==> src/rtl/timer_pkg.sv <==
// -----------------------------------------------------------------------------
// timer_pkg
// Shared types and constants for the keypad countdown timer.
//   state_t / ST_*     : controller state encodings (ST_PAUSE only exists when
//                        TIMER_PAUSE_EN is defined)
//   BCD_MAX_ONES/TENS  : roll-over values for ones and tens digits
//   DONE_CYCLES_DEFAULT: clock cycles spent showing DONE before returning idle
// Optional feature macro: TIMER_PAUSE_EN
// -----------------------------------------------------------------------------
package timer_pkg;

    typedef logic [1:0] state_t;

    localparam state_t ST_IDLE  = 2'd0;
    localparam state_t ST_RUN   = 2'd1;
    localparam state_t ST_DONE  = 2'd2;
`ifdef TIMER_PAUSE_EN
    localparam state_t ST_PAUSE = 2'd3;
`endif

    localparam logic [3:0] BCD_MAX_ONES = 4'd9;
    localparam logic [3:0] BCD_MAX_TENS = 4'd5;

    localparam int DONE_CYCLES_DEFAULT = 300;

    // True when a keypad code is a legal decimal digit.
    function automatic logic is_bcd(input logic [3:0] value);
        return value <= BCD_MAX_ONES;
    endfunction

    // Seconds tens are shifted in unchecked; anything above 5 becomes 5.
    function automatic logic [3:0] clamp_tens(input logic [3:0] value);
        return (value > BCD_MAX_TENS) ? BCD_MAX_TENS : value;
    endfunction

endpackage

==> src/rtl/bcd_digit_dec.sv <==
// -----------------------------------------------------------------------------
// bcd_digit_dec
// Combinational decrement of one BCD digit with a configurable roll-over value.
// Chained ones -> tens -> minutes, each stage's borrow enabling the next.
//   MAX        : value the digit wraps to when decremented from 0
//   digit      : current digit value
//   dec        : decrement request (borrow in)
//   digit_next : decremented value (equals digit when dec=0)
//   borrow     : high when this digit wrapped and the next digit must decrement
// -----------------------------------------------------------------------------
module bcd_digit_dec
    import timer_pkg::*;
#(
    parameter logic [3:0] MAX = BCD_MAX_ONES
) (
    input  logic [3:0] digit,
    input  logic       dec,
    output logic [3:0] digit_next,
    output logic       borrow
);

    always_comb begin
        borrow     = dec && (digit == 4'd0);
        digit_next = digit;
        if (dec) begin
            digit_next = (digit == 4'd0) ? MAX : digit - 4'd1;
        end
    end

endmodule

==> src/rtl/timer_countdown.sv <==
// -----------------------------------------------------------------------------
// timer_countdown
// Keypad-fed M:SS countdown timer for the microwave controller.
// Digits are shifted in on LOAD_N strobes, START_N begins a once-per-second
// countdown driven by CLK_1HZ, and DONE is flagged for DONE_CYCLES clocks
// when the count reaches 0:00.
//   CLK_100HZ : system clock, rising edge
//   RST_N     : asynchronous active-low reset
//   D         : BCD digit, sampled on a LOAD_N falling edge
//   LOAD_N    : active-low digit strobe
//   CLK_1HZ   : 1 Hz tick level, each rising edge is one countdown step
//   START_N   : active-low start request
//   STOP_N    : active-low stop/clear request
//   MIN_ONES, SEC_TENS, SEC_ONES : displayed M:SS digits
//   RUNNING   : counting down
//   DONE      : countdown finished
//   ZERO      : all digits are zero
// Optional feature macro: TIMER_PAUSE_EN (stop in RUN pauses instead of
// clearing; a second stop clears).
// -----------------------------------------------------------------------------
module timer_countdown
    import timer_pkg::*;
#(
    parameter int DONE_CYCLES = DONE_CYCLES_DEFAULT
) (
    input  logic       CLK_100HZ,
    input  logic       RST_N,
    input  logic [3:0] D,
    input  logic       LOAD_N,
    input  logic       CLK_1HZ,
    input  logic       START_N,
    input  logic       STOP_N,
    output logic [3:0] MIN_ONES,
    output logic [3:0] SEC_TENS,
    output logic [3:0] SEC_ONES,
    output logic       RUNNING,
    output logic       DONE,
    output logic       ZERO
);

    localparam int              CNT_W    = (DONE_CYCLES > 1) ? $clog2(DONE_CYCLES) : 1;
    localparam logic [CNT_W-1:0] CNT_LAST = CNT_W'(DONE_CYCLES - 1);

    state_t           state;
    logic [3:0]       min_ones;
    logic [3:0]       sec_tens;
    logic [3:0]       sec_ones;
    logic [CNT_W-1:0] done_cnt;

    logic load_prev;
    logic tick_prev;
    logic start_prev;
    logic stop_prev;

    logic load_ev;
    logic tick_ev;
    logic start_ev;
    logic stop_ev;

    logic [3:0] ones_dec;
    logic [3:0] tens_dec;
    logic [3:0] min_dec;
    logic       ones_borrow;
    logic       tens_borrow;
    logic       min_borrow;
    logic       dec_is_zero;

    // An event is the first cycle an input is seen active after being inactive.
    always_comb begin
        load_ev  = !LOAD_N  &&  load_prev;
        tick_ev  =  CLK_1HZ && !tick_prev;
        start_ev = !START_N &&  start_prev;
        stop_ev  = !STOP_N  &&  stop_prev;
    end

    // Ripple borrow chain: ones always decrement on a tick, higher digits
    // only when the digit below wrapped.
    bcd_digit_dec #(.MAX(BCD_MAX_ONES)) u_sec_ones (
        .digit      (sec_ones),
        .dec        (1'b1),
        .digit_next (ones_dec),
        .borrow     (ones_borrow)
    );

    bcd_digit_dec #(.MAX(BCD_MAX_TENS)) u_sec_tens (
        .digit      (sec_tens),
        .dec        (ones_borrow),
        .digit_next (tens_dec),
        .borrow     (tens_borrow)
    );

    bcd_digit_dec #(.MAX(BCD_MAX_ONES)) u_min_ones (
        .digit      (min_ones),
        .dec        (tens_borrow),
        .digit_next (min_dec),
        .borrow     (min_borrow)
    );

    // RUN never holds 0:00, so a borrow out of the minutes digit cannot
    // coincide with a zero result; it is folded in only to keep the test exact.
    always_comb begin
        dec_is_zero = (min_dec == 4'd0) && (tens_dec == 4'd0) &&
                      (ones_dec == 4'd0) && !min_borrow;
    end

    // Main controller. Within a state, events are resolved in the order
    // stop, start, tick, load, so the lower-priority event in a collision
    // is simply dropped.
    always_ff @(posedge CLK_100HZ or negedge RST_N) begin
        if (!RST_N) begin
            state      <= ST_IDLE;
            min_ones   <= 4'd0;
            sec_tens   <= 4'd0;
            sec_ones   <= 4'd0;
            done_cnt   <= '0;
            load_prev  <= 1'b1;
            tick_prev  <= 1'b0;
            start_prev <= 1'b1;
            stop_prev  <= 1'b1;
        end else begin
            load_prev  <= LOAD_N;
            tick_prev  <= CLK_1HZ;
            start_prev <= START_N;
            stop_prev  <= STOP_N;

            case (state)
                ST_IDLE: begin
                    if (stop_ev) begin
                        min_ones <= 4'd0;
                        sec_tens <= 4'd0;
                        sec_ones <= 4'd0;
                    end else if (start_ev) begin
                        if (!ZERO) begin
                            state    <= ST_RUN;
                            sec_tens <= clamp_tens(sec_tens);
                        end
                    end else if (load_ev && is_bcd(D)) begin
                        min_ones <= sec_tens;
                        sec_tens <= sec_ones;
                        sec_ones <= D;
                    end
                end

                ST_RUN: begin
                    if (stop_ev) begin
`ifdef TIMER_PAUSE_EN
                        state <= ST_PAUSE;
`else
                        state    <= ST_IDLE;
                        min_ones <= 4'd0;
                        sec_tens <= 4'd0;
                        sec_ones <= 4'd0;
`endif
                    end else if (tick_ev) begin
                        min_ones <= min_dec;
                        sec_tens <= tens_dec;
                        sec_ones <= ones_dec;
                        if (dec_is_zero) begin
                            state    <= ST_DONE;
                            done_cnt <= '0;
                        end
                    end
                end

                ST_DONE: begin
                    // Any keypad activity acknowledges completion and does
                    // nothing else; otherwise time out after DONE_CYCLES.
                    if (start_ev || stop_ev || load_ev) begin
                        state <= ST_IDLE;
                    end else if (done_cnt == CNT_LAST) begin
                        state <= ST_IDLE;
                    end else begin
                        done_cnt <= done_cnt + CNT_W'(1);
                    end
                end

`ifdef TIMER_PAUSE_EN
                ST_PAUSE: begin
                    if (stop_ev) begin
                        state    <= ST_IDLE;
                        min_ones <= 4'd0;
                        sec_tens <= 4'd0;
                        sec_ones <= 4'd0;
                    end else if (start_ev) begin
                        state <= ST_RUN;
                    end
                end
`endif

                default: begin
                    state <= ST_IDLE;
                end
            endcase
        end
    end

    // Status and display outputs straight from the registers.
    always_comb begin
        MIN_ONES = min_ones;
        SEC_TENS = sec_tens;
        SEC_ONES = sec_ones;
        RUNNING  = (state == ST_RUN);
        DONE     = (state == ST_DONE);
        ZERO     = (min_ones == 4'd0) && (sec_tens == 4'd0) && (sec_ones == 4'd0);
    end

endmodule

==> config.mk <==
export PLATFORM = asap7
export DESIGN_NAME = timer_countdown
export DESIGN_NICKNAME = d
export VERILOG_FILES = /design/src/rtl/timer_pkg.sv /design/src/rtl/bcd_digit_dec.sv /design/src/rtl/timer_countdown.sv
export SDC_FILE = /design/constraint.sdc
export NUM_CORES = 1
export LEC_CHECK = 0
export ABC_AREA = 1
export BUFFER_PORTS_ARGS = -buffer_cell BUFx2_ASAP7_75t_R
export CORE_MARGIN = 1
export CORE_UTILIZATION = 60
export CORNER = BC
export CTS_CLUSTER_DIAMETER = 30
export DETAILED_ROUTE_END_ITERATION = 10
export PLACE_DENSITY = 0.89
export SLEW_MARGIN = 10
export SYNTH_ARGS = -nofsm -noshare
export SYNTH_HDL_FRONTEND = slang
export SYNTH_SLANG_ARGS = --single-unit
==> constraint.sdc <==
# times in ps, capacitances in fF
create_clock -name CLK_100HZ -period 500 [get_ports CLK_100HZ]
set_input_delay 75 -clock CLK_100HZ [delete_from_list [all_inputs] [get_ports CLK_100HZ]]
set_output_delay 75 -clock CLK_100HZ [all_outputs]
set_load 0.5 [all_outputs]
# Word level (Yosys, flattened, before mapping)
# Cells that the tools add are included.
# classes
addsub,4
magnitude_cmp,2
eq_ne,19
mux,40
n_reduce_logical,32
# ops
op,count
two-way mux 4 bit,22
two-way mux 9 bit,5
logical NOT 4 bit,6
one-hot mux 4 bit (2 select lines),3
one-hot mux 9 bit (2 select lines),1
two-way mux 2 bit,8
logical AND 1 bit,12
inequality test 2 bit (second input constant),6
inequality test 4 bit (second input constant),3
AND reduction 6 bit,2
subtractor 4 x 1 -> 4 bit (second input constant),3
adder 9 x 1 -> 9 bit (second input constant),1
equality test 9 bit (second input constant),1
inequality test 3 x 1 -> 1 bit (second input constant),3
inequality test 3 bit (second input constant),2
one-hot mux 2 bit (3 select lines),1
logical NOT 1 bit,5
AND reduction 5 bit,1
greater-than comparator 4 x 3 -> 1 bit (second input constant),1
less-or-equal comparator 4 bit (second input constant),1
inequality test 2 x 1 -> 1 bit (second input constant),2
AND reduction 4 bit,1
nonzero test 2 bit,2
equality test 2 x 1 -> 1 bit (second input constant),1
other kinds (3),4
# totals
regBits,27
inputBits,10
out_inout_bits,15
word_cells,106

# Depth between registers and ports, before layout
# Gate-level depths: netlist (run 1).
# depth
ltp_word,11
depth_mapped,12
mapped_depth_nobuf,10

# Hierarchy
# A second synthesis (run 1) with hierarchy kept.
# hier_totals
hier_cells,293
area_unflattened_um2,36.275
# modules_own_cells
mod,instances,cells_each,area_each_um2,seq_area_each_um2
timer_countdown,1,239,29.933,10.235
bcd_digit_dec at u_min_ones ...,2,19,2.304,0.000
bcd_digit_dec at u_sec_tens,1,16,1.735,0.000

# Worst setup path before layout (run 1)
# Ideal clock, no wire load.
# synth_path
path_type,register -> register
startpoint,"register sec_ones[0], in the netlist SEC_ONES[0]"
endpoint,register done_cnt[0]
arrival_time_ps,226.8
slack_ps,257.7
path_stages_with_launch,11
path_buffers,1
period_less_slack_ps,242.3
cell_sequence,DFFASRHQNx1 > BUFx6f > NAND2x2 > NOR2x2 > NAND2x2 > XOR2x1 > NAND3x1 > NOR3x1 > AOI21x1 > NOR2x2 > OAI21x1
# synth_via
elab_chain_cells,9
elab_cells_between_ends,16
cone_classes,1 x add/sub; 1 x eq/ne; 3 x mux; 11 x reduce/logical
# synth_rtl
element,line_no,rtl
start: declaration,timer_countdown.sv:47,logic [3:0] sec_ones;
start signal: assignment,timer_countdown.sv:157,sec_ones <= ones_dec;
branches (longest 6 deep; another with subtractor 4 x 1 -> 4 bit),--,
logical AND 1 bit (*),timer_countdown.sv:103,(ones_dec == 4'd0) && !min_borrow;
inequality test 2 x 1 -> 1 bit (no line) (*),--,
AND reduction 6 bit (no line) (*),--,
end signal: assignment,timer_countdown.sv:173,done_cnt <= done_cnt + CNT_W'(1);
end: declaration,timer_countdown.sv:48,logic [CNT_W-1:0] done_cnt;
# Every way passes the cells marked *.
# A chain may end at the register's enable or synchronous reset.

# Final worst setup path (run 1)
# layout_path
startpoint,"register sec_ones[0], in the netlist SEC_ONES[0]"
endpoint,output ZERO
# layout_via
elab_chain_cells,2
# layout_rtl
element,line_no,rtl
logical NOT 4 bit,timer_countdown.sv:204,ZERO = (min_ones == 4'd0) && (sec_tens == 4'd0) && (sec_ones == 4'd0);
logical AND 1 bit,timer_countdown.sv:204,
end: declaration,timer_countdown.sv:38,output logic ZERO
# No other way between the ends.

==> results by group, run 1 <==
Status
  – Status: finished clean

Timing
  – Tmin final: 295 ps
  – Clock skew: 5.71 ps
  – Unrepaired setup endpoints after global routing: no
  – Fin. max-slew vios: 0
  – # setup viols final: 0
  – Slew headroom: 68.7%
  – Fmax: 3380 MHz
  – Setup TNS: 0 ps
  – Hold_ws: 30.0 ps
  – Fin crit share: 59.1%
  – Fin. Hold Viols: 0
  – Tightest Pin Transition: 100 ps

Worst setup path
  – CP bufs+invs: 1
  – Kind of cell adding the most delay to the critical path: simple AND/OR/NAND/NOR gates
  – Worst endpoint data arrival time: 220 ps
  – Setup crit start kind: flop
  – CP max-delay cell: DFFASRHQNx1
  – Critical Path, Cell by Cell: NAND2x2 > NOR2x2 > NAND2x2 > NOR2x1 > BUFx2
  – Critical path fanouts, max: 9
  – Crit. End Element: output port
  – Crit-path max cell delay: 67 ps
  – CP Data Required Time: 425 ps
  – Critical path type: flop to output port
  – CP dominant cell by count: NAND2x2

Synth
  – Xor/xnor share of the synthesized area: 3.24%
  – Post-synthesis adder-cell area fraction: 0%
  – Post-synthesis sequential area ratio: 29.1%
  – Synth Instances: 285
  – Cell taking the most area after synthesis: DFFASRHQNx1
  – Main combinational cell family by area after synthesis: simple AND/OR/NAND/NOR gates
  – Simple-gate share of the synthesized area: 34.1%
  – Area contributors post-synth: DFFASRHQNx1, NAND2x1, NAND3x1
  – Compound-gate portion of the synthesized area: 23.7%
  – Synthesis warning total: 1
  – Area fraction of the dominant cell type after synthesis: 29.1%
  – Post-synth top flop: DFFASRHQNx1
  – Yosys cell types: 31
  – Synth Cell Area: 35.1 µm²
  – Mean Syn Cell Area: 0.123 µm²
  – Yosys reg bits: 27
  – FFs w/ async S/R, synth: 100%

Clock tree
  – Worst-skew pair later-pin latency: 40 ps
  – Reg clk slew, reported paths: 38 ps
  – Setup Buffers After CTS: 0
  – # H-tree levels: 1
  – Root buf cell: BUFx2
  – Longest Clk Path Bufs: 2
  – Hold Buf Count CTS: 0
  – CTS sink count: 27
  – Cts bufs inserted: 3
  – CTS tree: built
  – Post_cts resized: 0

Floorplanning
  – Row cnt: 28
  – Die area: 93.1 µm²
  – Starting density of the core: 61.0%
  – Die Span X: 9.65 µm
  – I/O pin cnt: 25
  – Die Span Y: 9.65 µm
  – Core area: 57.6 µm²

Route
  – Final ANT Viol Nets: 0
  – Wire length per cell: 1.58 µm
  – Residual DRC: 0
  – Routed WL: 604 µm
  – Via density: 6.57
  – Via count: 2,511
  – Drt initial violations: 56
  – First-pass DRT Iterations: 2

Cells and area
  – Ant diodes: 0
  – Area delta synth->final: 9.84%
  – Layout cell share with drive strength beyond 1: 19.9%
  – Fill count: 306
  – Design Area, Final: 38.6 µm²
  – Final nets: 337

Placement
  – PortBufs: 24
  – Area post-placement: 38.3 µm²
  – DP Wirelength: 490 µm
  – Final Wtd Congestion: 0.527

Global route
  – Number of global-route vias before repair: 2,329
  – All-layer global routing usage: 8.53%
  – Largest net degree at the start of global routing: 28
  – Overflow after GRT: 0
  – First-pass GRT wire length: 1000 µm

Power and ir drop
  – Peak VDD IR: 3.46 mV
  – Sequential group share of total power: 24.0%
  – Internal: 271 µW
  – Sw frac: 54.1%
  – Clock share of power: 5.9%
  – P_leak: 0.0186 µW
  – Pwr/cell area: 15,300 nW/µm²
  – Psw: 320 µW
  – Logic pwr share: 70.0%

Worst hold path
  – Worst hold path type: input port to flop

Job
  – Max-Cap Viols: 0
-- final timing paths --
path / startpoint / end / slack (ps) / cells past startpoint
max: SEC_ONES[0]$_DFFE_PN0P_ / ZERO / 205 / 5
min reg2reg: done_cnt[0]$_DFFE_PN0P_ / done_cnt[0]$_DFFE_PN0P_ / 48 / 1
min: CLK_1HZ / tick_prev$_DFF_PN0_ / 30 / 1
max in group asynchronous: RST_N / load_prev$_DFF_PN1_ / 410 / 1
max reg2reg: SEC_ONES[0]$_DFFE_PN0P_ / done_cnt[8]$_DFFE_PN0P_ / 214 / 9
min in group asynchronous: RST_N / MIN_ONES[3]$_DFFE_PN0P_ / 42 / 1
-- cell usage after synthesis, types with 2 or more instances --
library cell	n
OR4x1	3
NAND2x1	37
NAND2x2	5
XOR2x2	5
NOR2x1	28
INVx1	44
BUFx2	6
AOI22x1	3
NAND3x1	16
AND2x2	9
OA21x2	12
AO32x1	3
BUFx6f	5
INVx2	2
NOR2x2	3
NOR3x1	2
AND3x1	12
AO22x1	2
DFFASRHQNx1	27
AOI21x1	13
OAI21x1	22
AO21x1	17
-- final cells by class --
type / instances / area, µm² / share of cell area (%)
tie cells: 27 / 1.18 / 3.06
well taps: 56 / 1.63 / 4.23
flip-flops and latches: 27 / 10.2 / 26.5
clock inverters: 1 / 0.0875 / 0.227
repair buffers: 24 / 1.75 / 4.54
inverters: 46 / 2.04 / 5.29
clock buffers: 3 / 0.219 / 0.567
multi-input cells: 198 / 21.4 / 55.6
-- power by group through the flow --
stage,registers [µW],logic [µW],clock network (µW)
floorplan,116,409,0
detailed placement,144,413,0
global placement,143,409,0
CTS,142,414,36.3
global route,144,432,38.4
finish,142,414,35.2
-- per-stage QoR --
stage	setup slack (ps)	power, µW	utilization [%]	instances
after floorplan	258	525	-	311
after global placement	224	552	66.5	378
after detailed placement	220	557	66.5	378
after CTS	206	592	67.0	382
after global routing	196	615	67.0	382
final	205	592	67.0	382
-- placed cells by master (no fill, tap or decap), drive strengths merged --
cell type	count
INV	47
NAND2	42
NOR2	31
DFFASRHQN	27
TIEHI	27
BUF	27
OAI21	22
AO21	17
NAND3	16
AOI21	13
OA21	12
AND3	12
AND2	9
XOR2	6
AOI22	3
AO32	3
OR4	3
NOR3	2
AO22	2
AO221	1
XNOR2	1
AND4	1
AOI211	1
OAI22	1
-- sequential cells by signal (all words and copies together), names as in the netlist --
register	flops
MIN_ONES	4
SEC_ONES	4
SEC_TENS	4
done_cnt	9
load_prev	1
start_prev	1
state	2
stop_prev	1
tick_prev	1
-- logic make-up (layout without fill, tap and decap cells) --
logic type | after synthesis | in the layout
and+or+nand+nor | 116 | 116
DFF | 27 | 27
AOI/OAI and AO/OA | 75 | 75
other | 1 | 27
buffers and inverters | 59 | 74
xor gates and xnor gates | 7 | 7
-- per-layer routing --
metal	up-vias	global-route usage [%]	wire [µm]
M1	976	-	-
M2	1373	20.1	226
M3	144	17.4	298
M4	18	1.72	62
M5	0	2.18	16
M6	0	0	0
M7	-	0	0
-- worst register-to-register path: cells and delay by family, from the launching register on --
family                    cells  stage delay [ps]
and+or+nand+nor               6              130
AOI/OAI and AO/OA             2               55
xor gates and xnor gates      1               21
DFF                           1               67
No activity file was read; power rests on OpenSTA's default activity.
==> run 2: changes to the inputs <==
==> constraint.sdc (replaced) <==
# times in ps, capacitances in fF
create_clock -name CLK_100HZ -period 280 [get_ports CLK_100HZ]
set_input_delay 42 -clock CLK_100HZ [delete_from_list [all_inputs] [get_ports CLK_100HZ]]
set_output_delay 42 -clock CLK_100HZ [all_outputs]
set_load 0.5 [all_outputs]
==> run 2 against run 1 <==
Compared with the run above: largest cell class unchanged; clock skew shrank 1.2 ps; global-route usage grew 0.27 points; register-to-register slack lost 200 ps; hold slack lost 22 ps; critical path depth grew 5; combinational power grew 95%; core utilization grew 2.3 points; highest routed layer unchanged; sequential power grew 57%; final cell count grew 3.7%; die area is the same; worst setup slack lost 190 ps; routed wire length grew 4.1%.
==> results by group, run 2 (synthesis gave the netlist of run 1 again) <==
Timing
  – Fin crit share: 93.9%
  – Fmax: 3800 MHz
  – # setup viols final: 0
  – Tmin final: 263 ps
  – Setup TNS: 0 ps
  – Tightest Pin Transition: 97.6 ps
  – Fin. max-slew vios: 0
  – Unrepaired setup endpoints after global routing: no
  – Worst Slack Setup Final: 17.0 ps
  – Fin. Hold Viols: 0
  – Hold_ws: 8.01 ps
  – Slew headroom: 69.5%
  – Clock skew: 4.54 ps

Clock tree
  – Hold Buf Count CTS: 4
  – Post_cts resized: 0
  – Longest Clk Path Bufs: 2
  – # H-tree levels: 1
  – Root buf cell: BUFx2
  – CTS tree: built
  – Setup Buffers After CTS: 0
  – Reg clk slew, reported paths: 34 ps
  – Cts bufs inserted: 3
  – CTS sink count: 27
  – Worst-skew pair later-pin latency: 40 ps

Global route
  – Largest net degree at the start of global routing: 28
  – First-pass GRT wire length: 1040 µm
  – All-layer global routing usage: 8.81%
  – Overflow after GRT: 0
  – Number of global-route vias before repair: 2,329

Cells and area
  – Multi-input gate area: 21.4 µm²
  – Ant diodes: 0
  – Final Non-Filler Cells: 396
  – Sequential cell area: 10.2 µm²
  – Leading cell type in the layout, fill and taps excluded: INVx1
  – Final nets: 351
  – Layout cell share with drive strength beyond 1: 23.2%
  – Final core utilization: 69.3%
  – Commonest non-fill, non-tap cells in the layout: INVx1, NAND2x1, BUFx2
  – Area delta synth->final: 13.6%
  – Fill count: 301
  – Biggest register: done_cnt
  – Max FFs per register: 9

Floorplanning
  – Starting density of the core: 61.0%
  – Row cnt: 28
  – Die Span Y: 9.65 µm
  – Core area: 57.6 µm²
  – Die area: 93.1 µm²
  – I/O pin cnt: 25
  – Die Span X: 9.65 µm

Route
  – Wire length per cell: 1.59 µm
  – First-pass DRT Iterations: 4
  – Via count: 2,549
  – Final ANT Viol Nets: 0
  – Routed WL: 629 µm
  – Via density: 6.44
  – Drt initial violations: 86
  – Residual DRC: 0

Power and ir drop
  – Peak VDD IR: 6.77 mV
  – P_leak: 0.0198 µW
  – Pwr/cell area: 28,000 nW/µm²

Worst hold path
  – Worst hold path type: input port to asynchronous set/reset pin

Placement
  – Cells after DPL: 388
  – Dpl ws: 24.5 ps
  – Final Wtd Congestion: 0.538
  – PortBufs: 24
  – DP Wirelength: 496 µm

Worst setup path
  – Critical path fanouts, max: 8
  – Kind of cell adding the most delay to the critical path: simple AND/OR/NAND/NOR gates
  – CP max-delay cell: DFFASRHQNx1
  – Critical Path, Cell by Cell: NAND2x1 > NOR2x1 > NAND2x1 > NAND2x1 > OAI21x1 > NOR2x1 > NAND3x1 > OAI21x1 > NAND3x1 > NAND2x1
  – CP dominant cell by count: NAND2x1
  – Critical path type: flop to flop
  – CP bufs+invs: 0
  – Crit. End Element: flop
  – R2R Setup Slk: 17 ps
  – Crit-path max cell delay: 73 ps
  – CP Data Required Time: 318 ps
  – Setup crit start kind: flop
  – Worst endpoint data arrival time: 301 ps

Job
  – Max-Cap Viols: 0

Status
  – Status: finished clean
[run 2: through the flow]
stage,cell area [µm²],total power [µW]
final,39.9,1120
after CTS,39.9,1110
after detailed placement,39.1,1030
after global routing,39.9,1150
after global placement,39.1,1020
after floorplan,36.3,938
[run 2: path summary, 6_finish.rpt]
check / endpoint / cells after the start / startpoint
max: done_cnt[1]$_DFFE_PN0P_ / 10 / MIN_ONES[0]$_DFFE_PN0P_
min: MIN_ONES[1]$_DFFE_PN0P_ / 1 / RST_N
max reg2reg: done_cnt[1]$_DFFE_PN0P_ / 10 / MIN_ONES[0]$_DFFE_PN0P_
min reg2reg: done_cnt[0]$_DFFE_PN0P_ / 1 / done_cnt[0]$_DFFE_PN0P_
max in group asynchronous: load_prev$_DFF_PN1_ / 1 / RST_N
min in group CLK_100HZ: stop_prev$_DFF_PN1_ / 2 / STOP_N
[run 2: final cells by class]
| type | instances | share of cell area [%] |
|---|---|---|
| Tie cell | 27 | 2.96 |
| Multi-Input combinational cell | 198 | 53.7 |
| Clock buffer | 4 | 1.13 |
| Timing Repair Buffer | 38 | 7.31 |
| Sequential cell | 27 | 25.7 |
| Tap cell | 56 | 4.09 |
| Inverter | 46 | 5.12 |
[run 2: power breakdown]
group | switching (µW) | total (µW) | leakage, µW | internal (µW)
combinational | 483 | 809 | 0.0165 | 326
sequential | 54.3 | 223 | 0.00295 | 169
clock | 45.9 | 85.0 | 0.000359 | 39.2
total | 583 | 1120 | 0.0198 | 534
[run 2: worst register-to-register path, stage delays in order, from the launching register on]
cell         delay (ps)
DFFASRHQNx1          73
NAND2x1              29
NOR2x1               18
NAND2x1              25
NAND2x1              11
OAI21x1              15
NOR2x1               15
NAND3x1              12
OAI21x1              33
NAND3x1              24
NAND2x1               8
[run 2: per-layer routing]
metal	routed length (µm)	vias up	GRT usage (%)
M3	319	152	17.8
M2	223	1372	20.5
M5	20	0	2.37
M4	66	22	2.04
M6	0	0	0
M1	-	1003	-
M7	0	-	0
==> run 3: changes to the inputs <==
--- a/config.mk
+++ b/config.mk
@@ -12,6 +12,7 @@
 export CORNER = BC
 export CTS_CLUSTER_DIAMETER = 30
 export DETAILED_ROUTE_END_ITERATION = 10
+export GPL_TIMING_DRIVEN = 0
 export PLACE_DENSITY = 0.89
 export SLEW_MARGIN = 10
 export SYNTH_ARGS = -nofsm -noshare
==> run 3 against run 2 <==
Compared with the run above: hold slack better by 1.6 ps; non-clock buffer count is 4 higher; routed wire length is 0.48% lower; sequential share of layout area is 0.41 points lower.
==> results by group, run 3 (synthesis gave the netlist of run 1 again) <==
Power and ir drop
  – Pwr/cell area: 28,100 nW/µm²
  – P_leak: 0.0206 µW
  – Peak VDD IR: 6.99 mV

Route
  – Drt initial violations: 55
  – Via count: 2,551
  – First-pass DRT Iterations: 3
  – M4 wire length: 55 µm
  – Max layer used: M5
  – WL M3: 321 µm
  – Residual DRC: 0
  – Via density: 6.38
  – Wire length per cell: 1.57 µm
  – Final ANT Viol Nets: 0
  – Length of routed wiring on M2: 232 µm
  – Routed WL: 626 µm

Cells and area
  – Area delta synth->final: 15.4%
  – Ant diodes: 0
  – Max FFs per register: 9
  – Layout cell share with drive strength beyond 1: 24.1%
  – Leading cell type in the layout, fill and taps excluded: INVx1
  – Final Non-Filler Cells: 400
  – Commonest non-fill, non-tap cells in the layout: INVx1, BUFx2, NAND2x1
  – Fill count: 299
  – Final nets: 355
  – Design Area, Final: 40.5 µm²
  – Biggest register: done_cnt

Clock tree
  – CTS sink count: 27
  – Longest Clk Path Bufs: 2
  – # H-tree levels: 1
  – Reg clk slew, reported paths: 37 ps
  – Root buf cell: BUFx2
  – Cts bufs inserted: 3
  – Worst-skew pair later-pin latency: 40 ps
  – CTS tree: built

Placement
  – PortBufs: 24
  – Final Wtd Congestion: 0.552
  – DP Wirelength: 487 µm
  – Area post-placement: 39.6 µm²
  – Cells after DPL: 391

Job
  – Max-Cap Viols: 0

Floorplanning
  – Core area: 57.6 µm²
  – Starting density of the core: 61.0%
  – Row cnt: 28
  – I/O pin cnt: 25
  – Die Span X: 9.65 µm
  – Die Span Y: 9.65 µm
  – Die area: 93.1 µm²

Timing
  – Tightest Pin Transition: 90.5 ps
  – Tmin final: 264 ps
  – Unrepaired setup endpoints after global routing: no
  – Fin. Hold Viols: 0
  – Fin. max-slew vios: 0
  – # setup viols final: 0
  – Fin crit share: 94.3%
  – Clock skew: 5.46 ps
  – Fmax: 3790 MHz
  – Slew headroom: 71.7%
  – Setup TNS: 0 ps

Worst hold path
  – Hold Crit Start: CLK_1HZ
  – WHS Endpoint: tick_prev$_DFF_PN0_
  – Hold Path Stages: 2
  – Worst hold path type: input port to flop

Global route
  – Overflow after GRT: 0
  – First-pass GRT wire length: 1030 µm
  – Number of global-route vias before repair: 2,352
  – All-layer global routing usage: 8.84%
  – Largest net degree at the start of global routing: 28

Worst setup path
  – Crit-path max cell delay: 63 ps
  – CP dominant cell by count: NAND2x2
  – Stages on the worst setup path: 10
  – Critical path type: flop to flop
  – Setup crit start kind: flop
  – CP Data Required Time: 306 ps
  – CP bufs+invs: 1
  – Critical Path, Cell by Cell: NAND2x2 > NOR2x2 > NAND2x2 > XOR2x1 > NAND3x1 > NOR3x1 > AOI21x1 > BUFx6f > OAI21x1 > NAND2x1
  – Critical path fanouts, max: 9
  – R2R Setup Slk: 16 ps
  – R2R depth: 10
  – Worst endpoint data arrival time: 290 ps
  – Worst r2r dst: done_cnt[6]$_DFFE_PN0P_
  – RR Startpoint: SEC_ONES[1]$_DFFE_PN0P_
  – Kind of cell adding the most delay to the critical path: simple AND/OR/NAND/NOR gates
  – Crit. End Element: flop
  – CP max-delay cell: DFFASRHQNx1

Status
  – Status: finished clean
## run 3: what timing repair did
item                       4_1_cts  5_1_grt
hold endpoints to repair         3        1
setup endpoints to repair        0        9
setup buffers                    0        1
hold buffers                     3        1
resized for setup                0        0
## run 3: worst max-delay path by stage
stage,start,end
2_1_floorplan,SEC_ONES[0]$_DFFE_PN0P_,done_cnt[0]$_DFFE_PN0P_
3_3_place_gp,SEC_ONES[1]$_DFFE_PN0P_,done_cnt[6]$_DFFE_PN0P_
3_5_place_dp,SEC_ONES[1]$_DFFE_PN0P_,done_cnt[0]$_DFFE_PN0P_
4_1_cts,SEC_ONES[1]$_DFFE_PN0P_,done_cnt[0]$_DFFE_PN0P_
5_1_grt,SEC_ONES[1]$_DFFE_PN0P_,done_cnt[4]$_DFFE_PN0P_
6_report,SEC_ONES[1]$_DFFE_PN0P_,done_cnt[6]$_DFFE_PN0P_
## run 3: cell type report
| type | count | area, µm² | area share [%] |
|---|---|---|---|
| Multi-Input combinational cell | 198 | 21.4 | 52.9 |
| Sequential cell | 27 | 10.2 | 25.3 |
| Timing Repair Buffer | 29 | 2.19 | 5.40 |
| Inverter | 46 | 2.04 | 5.04 |
| Tap cell | 56 | 1.63 | 4.03 |
| Buffer | 13 | 1.37 | 3.38 |
| Tie cell | 27 | 1.18 | 2.91 |
| Clock buffer | 4 | 0.452 | 1.12 |
## run 3: worst register-to-register path, stage by stage (launching register included)
cell	delay (ps)
DFFASRHQNx1	63
NAND2x2	18
NOR2x2	24
NAND2x2	38
XOR2x1	22
NAND3x1	17
NOR3x1	14
AOI21x1	16
BUFx6f	20
OAI21x1	9
NAND2x1	11
## run 3: stage by stage
step	util [%]	hold WS (ps)	setup WS, ps	power, µW
floorplan	-	16.2	37.7	938
global placement	68.9	44.1	11.8	1030
detailed placement	68.9	44.2	12.2	1040
CTS	70.0	0.585	6.78	1130
global route	70.4	8.59	6.91	1180
finish	70.4	9.57	16.0	1140
## run 3: power breakdown
group	total, µW	leakage, µW	internal, µW	switching [µW]
combinational	847	0.0173	347	500
clock	84.7	0.000359	39.1	45.6
sequential	208	0.00295	169	39.3
total	1140	0.0206	555	585
## run 3: layer usage
layer / up-vias / GRT usage [%]
M5: 0 / 1.84
M7: - / 0
M1: 1011 / -
M4: 19 / 1.81
M6: 0 / 0
M2: 1394 / 20.8
M3: 127 / 18.3
